**src/rtl/rssb_pkg.sv**
```systemverilog
// Shared types and constants for the RSSB processor (control unit and datapath).
package rssb_pkg;

  localparam int DATA_W_DEF = 8;
  localparam int ADDR_W_DEF = 8;

  typedef logic [DATA_W_DEF-1:0] word_t;
  typedef logic [ADDR_W_DEF-1:0] addr_t;

  typedef enum logic {
    MEM_SEL_PC  = 1'b0,
    MEM_SEL_OP1 = 1'b1
  } mem_sel_e;

  typedef enum logic {
    PC_INC1 = 1'b0,
    PC_INC2 = 1'b1
  } pc_sel_e;

  localparam addr_t HALT_ADDR = '1;

endpackage

```
**src/rtl/rssb_mem.sv**
```systemverilog
// RSSB word memory: one combinational read port, one synchronous write port
// shared between program loading (priority) and datapath write-back.
module rssb_mem
  import rssb_pkg::*;
#(
  parameter int DATA_W = DATA_W_DEF,
  parameter int ADDR_W = ADDR_W_DEF
) (
  input  logic              clk,
  input  logic              rst,
  input  logic [ADDR_W-1:0] addr,
  output logic [DATA_W-1:0] rdata,
  input  logic              dp_we,
  input  logic [DATA_W-1:0] dp_data,
  input  logic              prog_we,
  input  logic [ADDR_W-1:0] prog_addr,
  input  logic [DATA_W-1:0] prog_data
);

  logic [DATA_W-1:0] mem [0:2**ADDR_W-1];

  assign rdata = mem[addr];

  // Contents survive reset; only the datapath write is blocked while rst is high.
  always_ff @(posedge clk) begin
    if (prog_we) begin
      mem[prog_addr] <= prog_data;
    end else if (dp_we && !rst) begin
      mem[addr] <= dp_data;
    end
  end

endmodule

```
**src/rtl/rssb_datapath.sv**
```systemverilog
// RSSB datapath: PC, op1, accumulator, neg flag, subtractor and word memory.
// Optional halt detection is enabled by defining RSSB_HALT_DETECT_EN.
module rssb_datapath
  import rssb_pkg::*;
#(
  parameter int DATA_W = DATA_W_DEF,
  parameter int ADDR_W = ADDR_W_DEF
) (
  input  logic              clk,
  input  logic              rst,
  input  logic              sel_mem,
  input  logic              sel_pc,
  input  logic              write_op1,
  input  logic              write_acc,
  input  logic              write_mem,
  input  logic              write_pc,
  input  logic              prog_we,
  input  logic [ADDR_W-1:0] prog_addr,
  input  logic [DATA_W-1:0] prog_data,
`ifdef RSSB_HALT_DETECT_EN
  output logic              halt,
`endif
  output logic              neg,
  output logic [ADDR_W-1:0] pc_o,
  output logic [DATA_W-1:0] acc_o
);

  logic [ADDR_W-1:0] pc;
  logic [ADDR_W-1:0] op1;
  logic [DATA_W-1:0] acc;
  logic              neg_r;
  logic [ADDR_W-1:0] addr;
  logic [DATA_W-1:0] rdata;
  logic [DATA_W:0]   r_ext;
  logic [DATA_W-1:0] r;
  logic              borrow;
  logic [ADDR_W-1:0] pc_step;
  logic              run;

  assign addr = (mem_sel_e'(sel_mem) == MEM_SEL_OP1) ? op1 : pc;

  // One extra bit keeps the true sign of the difference even when r wraps.
  assign r_ext  = {rdata[DATA_W-1], rdata} - {acc[DATA_W-1], acc};
  assign r      = r_ext[DATA_W-1:0];
  assign borrow = r_ext[DATA_W];

  assign pc_step = (pc_sel_e'(sel_pc) == PC_INC2) ? ADDR_W'(2) : ADDR_W'(1);

`ifdef RSSB_HALT_DETECT_EN
  logic halt_r;

  always_ff @(posedge clk or posedge rst) begin
    if (rst) begin
      halt_r <= 1'b0;
    end else if (write_op1 && (rdata[ADDR_W-1:0] == {ADDR_W{1'b1}})) begin
      halt_r <= 1'b1;
    end
  end

  assign halt = halt_r;
  assign run  = !halt_r;
`else
  assign run = 1'b1;
`endif

  always_ff @(posedge clk or posedge rst) begin
    if (rst) begin
      pc    <= '0;
      op1   <= '0;
      acc   <= '0;
      neg_r <= 1'b0;
    end else begin
      if (write_op1) begin
        op1 <= rdata[ADDR_W-1:0];
      end
      if (write_acc && run) begin
        acc   <= r;
        neg_r <= borrow;
      end
      if (write_pc && run) begin
        pc <= pc + pc_step;
      end
    end
  end

  rssb_mem #(
    .DATA_W(DATA_W),
    .ADDR_W(ADDR_W)
  ) u_mem (
    .clk      (clk),
    .rst      (rst),
    .addr     (addr),
    .rdata    (rdata),
    .dp_we    (write_mem && run),
    .dp_data  (r),
    .prog_we  (prog_we),
    .prog_addr(prog_addr),
    .prog_data(prog_data)
  );

  assign pc_o  = pc;
  assign acc_o = acc;
  assign neg   = neg_r;

endmodule

```
**config.mk**
```make
export PLATFORM = ihp-sg13g2
export DESIGN_NAME = rssb_datapath
export DESIGN_NICKNAME = d
export VERILOG_FILES = /design/src/rtl/rssb_pkg.sv /design/src/rtl/rssb_mem.sv /design/src/rtl/rssb_datapath.sv
export SDC_FILE = /design/constraint.sdc
export NUM_CORES = 2
export LEC_CHECK = 0
export ABC_AREA = 1
export BUFFER_PORTS_ARGS = -buffer_cell sg13g2_buf_2
export CAP_MARGIN = 10
export CORE_ASPECT_RATIO = 0.5
export CORE_MARGIN = 22
export CORE_UTILIZATION = 35
export CTS_CLUSTER_SIZE = 4
export DETAILED_ROUTE_END_ITERATION = 6
export HOLD_SLACK_MARGIN = 0.05
export PLACE_DENSITY = 0.52
export SYNTH_ARGS = -nofsm -noshare
export SYNTH_HDL_FRONTEND = slang
export SYNTH_SLANG_ARGS = --single-unit
```
**constraint.sdc**
```tcl
create_clock -name clk -period 3.33 [get_ports clk]
set_input_delay 0.666 -clock clk [delete_from_list [all_inputs] [get_ports clk]]
set_output_delay 0.666 -clock clk [all_outputs]
set_load 0.03 [all_outputs]
```
### Word-level counts from Yosys, hierarchy flattened

Memories as Yosys holds them, arrays and structs flattened.
Cells that the tools add are included.

* $add $sub $neg: 2
* $mul: 0
* divide/modulo/power cells: 0
* $lt $le $gt $ge: 0
* equality and inequality tests: 0
* shifts and indexed selects: 0
* mux-type cells: 10
* bitwise logic cells: 0
* reductions and logical operators: 3

Operators by type and width (number)
* two-way mux 8 bit: 3
* subtractor 8 x 8 -> 9 bit: 1
* adder 8 x 2 -> 8 bit: 1
* OR reduction 8 bit: 1
* two-way mux 1 bit: 6
* two-way mux 2 bit: 1
* logical AND 1 bit: 1
* logical NOT 1 bit: 1

* flip-flop bits (word level): 25
* latch bits: 0
* bits in writable memories: 2048
* bits in read-only memories: 0
* input bits: 25
* logic and storage cells: 20
* memories: 1

Memories
* u_mem.mem: words 256, width 8, rd ports 1, clocked after Yosys merged registers in 0, write ports 1, RTL line rssb_mem.sv:20 `logic [DATA_W-1:0] mem [0:2**ADDR_W-1];`

### Longest topological paths before layout

* word-level depth: 7
* mapped depth: 38
* gate-level depth less buffers: 29

### Modules after synthesis

A second synthesis with hierarchy kept.

* cell total of the unflattened synthesis: 12370
* area total of the unflattened synthesis: 203497.4 um2

Modules (own cells, without submodules)
* rssb_mem: instances 1, cells an instance 12208, area each 201008.2 um2, sequential area each 100329.1 um2
* rssb_datapath: instances 1, cells an instance 162, area each 2489.1 um2, sequential area each 1224.7 um2

### Worst setup path before layout

Ideal clock, no wire load.

* path type: input port to flip-flop
* start point: in sel_mem
* end point: mem u_mem.mem[102][7] (netlist name)
* arrival time: 3.288 ns
* slack: -0.078 ns
* stages: 35
* buffers on the path: 19
* cells stage by stage: buf_8 -> buf_16 -> nand2_2 -> buf_8 -> nand2_2 -> buf_16 -> inv_8 -> buf_16 -> buf_16 -> buf_16 -> buf_16 -> buf_16 -> buf_16 -> buf_16 -> buf_16 -> buf_16 -> buf_16 -> buf_16 -> a21oi_1 -> o21ai_1 -> a221oi_1 -> nor3_1 -> nor3_2 -> nor3_2 -> nor3_1 -> a21oi_2 -> xnor2_1 -> nand3_1 -> buf_4 -> nand3_1 -> buf_8 -> buf_16 -> buf_16 -> nand3_1 -> nand2_2

* word-level cells in the longest chain between the ends: 4
* elaborated cells on any way between the ends: 5
* classes of those cells: 1 x add/sub; 3 x mux; 1 x memory

RTL lines
* start, declared: RTL line rssb_datapath.sv:11 `input logic sel_mem,`
* two-way mux 8 bit *: RTL line rssb_datapath.sv:40 `assign addr = (mem_sel_e'(sel_mem) == MEM_SEL_OP1) ? op1 : pc;`
* memory (256 x 8 bit)
* subtractor 8 x 8 -> 9 bit: RTL line rssb_datapath.sv:43 `assign r_ext = {rdata[DATA_W-1], rdata} - {acc[DATA_W-1], acc};`
* two-way mux 8 bit (no source line)
* end, declared: RTL line rssb_mem.sv:20

Mark *: on every way between the ends. The rest lies on a longest branch, timed or not.

### Worst setup path in the final report

* start point: in sel_mem
* end point: mem u_mem.mem[55][5] (netlist name)

The elaborated chain is that of the path after synthesis.

==> metrics.csv <==
metric,value,unit
rr_endpoint,u_mem.mem[55][5],
leakage,20800,nW
clkTransAtPathRegs,0.02,ns
ys_seq_elements,2073,
synth_area_leaders,"dfrbpq_1 (51%), a21oi_1 (11%), nor2_1 (7.9%)",
layout-drive-gt1-share,0.189,
grt_max_degree,17,
required,3.72,ns
via_per_inst,5.71,
post-route-cell-area,0.278,mm²
core,0.569,mm²
clkSinkCount,2073,
ant_nets,0,
seq_area,0.102,mm²
dr.pass1.iters,5,
cp_max_fo,8,
cpMaxStageDelayCell,buf_2,
timing.fmax,256,MHz
worst_slack,-0.584,ns
dpl.cell_count,16100,
synth_top_area_share,0.508,
start_util,0.351,
whs,0.294,ns
route.metal3.wl,263000,µm
clockBufferDepth,4,
min_path_type,reg2reg,
path_class,in2reg,
antenna_found_initial,5,
synth_warnings,1,
antenna_cells,0,
relSlewSlack,0.815,
multi_input_area,0.0748,mm²
dpl.hpwl,412000,µm
ir_drop,14500,µV
critical_path_depth,34,
fin_skew,0.0316,ns
totalWireLength,538000,µm
hp-start,u_mem.mem[212][7],
seq_area_frac_synth,0.508,
n_tap_cell,0,
violations,"fanout limit, setup timing",
finalMaxSlewViolations,0,
row_count,141,
yosysTopAreaCell,dfrbpq_1,
synth.avg_cell_area,16.2,µm²
final_cells,17000,
finalHoldViolCount,0,
cpMostUsedCell,nand2_2,
htree_levels,7,
nets,16900,
drv_fanout,8,
cp.arrival,4.30,ns
final-setup-viol-count,1996,
rsz0062_at_grt,true,
tightest_slew,0.465,ns
die_h,578,µm
tns,-729.87,ns
finalCritPeriodShare,1.18,
synth_flop_cell,dfrbpq_1,
worst_setup_path_end_kind,flop,
drc,0,
status,"complete, but fails checks",
maxCapViolCount,0,
wl_per_cell,31.7,µm
min_to,u_mem.mem[212][7],
wl_metal2,259000,µm
ys_types,34,
synth_common_cells,"a21oi_1 (2472), nor2_1 (2182), dfrbpq_1 (2073), nand3_1 (1342), o21ai_1 (815)",
nFillCells,32200,
globalRoute.totalOverflow,0,
cts_tree,built,
grt_pass1_wl,777000,µm
place_area,0.235,mm²
r2r_cells,36,
root_buffer,buf_16,
synth_area,0.200,mm²
period_minus_slack,3.91,ns
die_w,1110,µm
clk_latency,0.51,ns
crit_family,buffers and inverters,
synth_cells,12400,
min_path_cells,2,
reg2reg_from,pc_o[2],
ff2ff_setup_slack,-0.37,ns
area_growth_syn_to_layout,39.3,%
crit_buf_inv,17,
fp.dieArea,0.644,mm²
synth_most_common_cell,a21oi_1,
drtIter0Drc,4786,
track_usage,0.104,
wl_metal4,14200,µm
startpoint_type,input pin,
gp_congestion,0.488,
pwr_density_cell,411,mW/mm²
io-pin-count,42,
dp_slack,-2.11,ns
vias,96900,
grt_pass1_vias,99000,
portBuffers,41,
cp_slowest_stage_delay,0.21,ns
cts_buffers,656,
power breakdown:
part	switching [mW]	internal, mW
clock	11.7	33.0
combinational	15.7	12.8
sequential	1.56	39.6
per-stage QoR:
stage	utilization	total power [mW]
floorplan	-	57.0
global placement	0.412	66.3
detailed placement	0.412	66.5
CTS	0.483	113
global route	0.489	118
finish	0.489	114
kinds of logic after synthesis:
| kind of cell | count (synthesis) | share of synthesized area |
|---|---|---|
| AO/OA/AOI/OAI | 3393 | 0.156 |
| XOR/XNOR | 16 | 0.00116 |
| buffers and inverters | 1886 | 0.126 |
| flip-flops | 2073 | 0.508 |
| multiplexers | 9 | 0.000817 |
| other | 1 | 0.0000363 |
| AND/OR/NAND/NOR | 4996 | 0.207 |
worst max-delay path by stage:
stage | from | to | slack (ns)
finish | sel_mem | u_mem.mem[55][5] | -0.58
CTS | pc_o[0] | u_mem.mem[211][6] | -0.46
global route | pc_o[2] | u_mem.mem[204][6] | -0.71
floorplan | sel_mem | u_mem.mem[108][7] | -0.008
detailed placement | sel_mem | u_mem.mem[129][5] | -2.11
global placement | sel_mem | u_mem.mem[18][7] | -1.75
final cells by class:
cell class / count / area share
clock inverter: 2 / 0.0000456
tie: 2048 / 0.0534
inverter: 494 / 0.00987
clock buffer: 761 / 0.124
sequential: 2073 / 0.365
timing repair buffer: 3171 / 0.179
multi-input combinational: 8414 / 0.269
sequential cells by signal (all words and copies together), names as in the netlist:
register,count
acc_o,8
neg,1
op1,8
pc_o,8
u_mem.mem,2048
metal layers:
metal,vias to the layer above,global-route usage,part of all wire
Metal4,61,0.00209,0.026
Metal2,45000,0.225,0.48
Metal1,50000,-,-
Metal5,-,0.00115,0.0040
Metal3,1853,0.188,0.49
tightest hold or removal path, cell delays in order, from the launching register on:
cell and delay [ns]:
dfrbpq_1 0.17, o21ai_1 0.04, nand2_1 0.04
layout by cell type (no fill, tap or decap), drive strengths merged:
cell	count
xnor2	13
nand2b	654
a21o	37
a22oi	7
dfrbpq	2073
nand3	1342
nor2b	11
mux2	9
or2	1
buf	3932
nor3	96
a21oi	2478
a221oi	56
nand3b	85
and2	1
nand2	611
xor2	3
nor2	2188
inv	496
and3	5
tiehi	2048
o21ai	815
or3	2
repair_timing:
action	in CTS	in global routing
resized for setup	530	352
hold buffers	0	0
pin swaps	50	73
setup buffers	84	63
endpoints found under the setup margin	2058	2055
(Power assumes the default switching activity.)
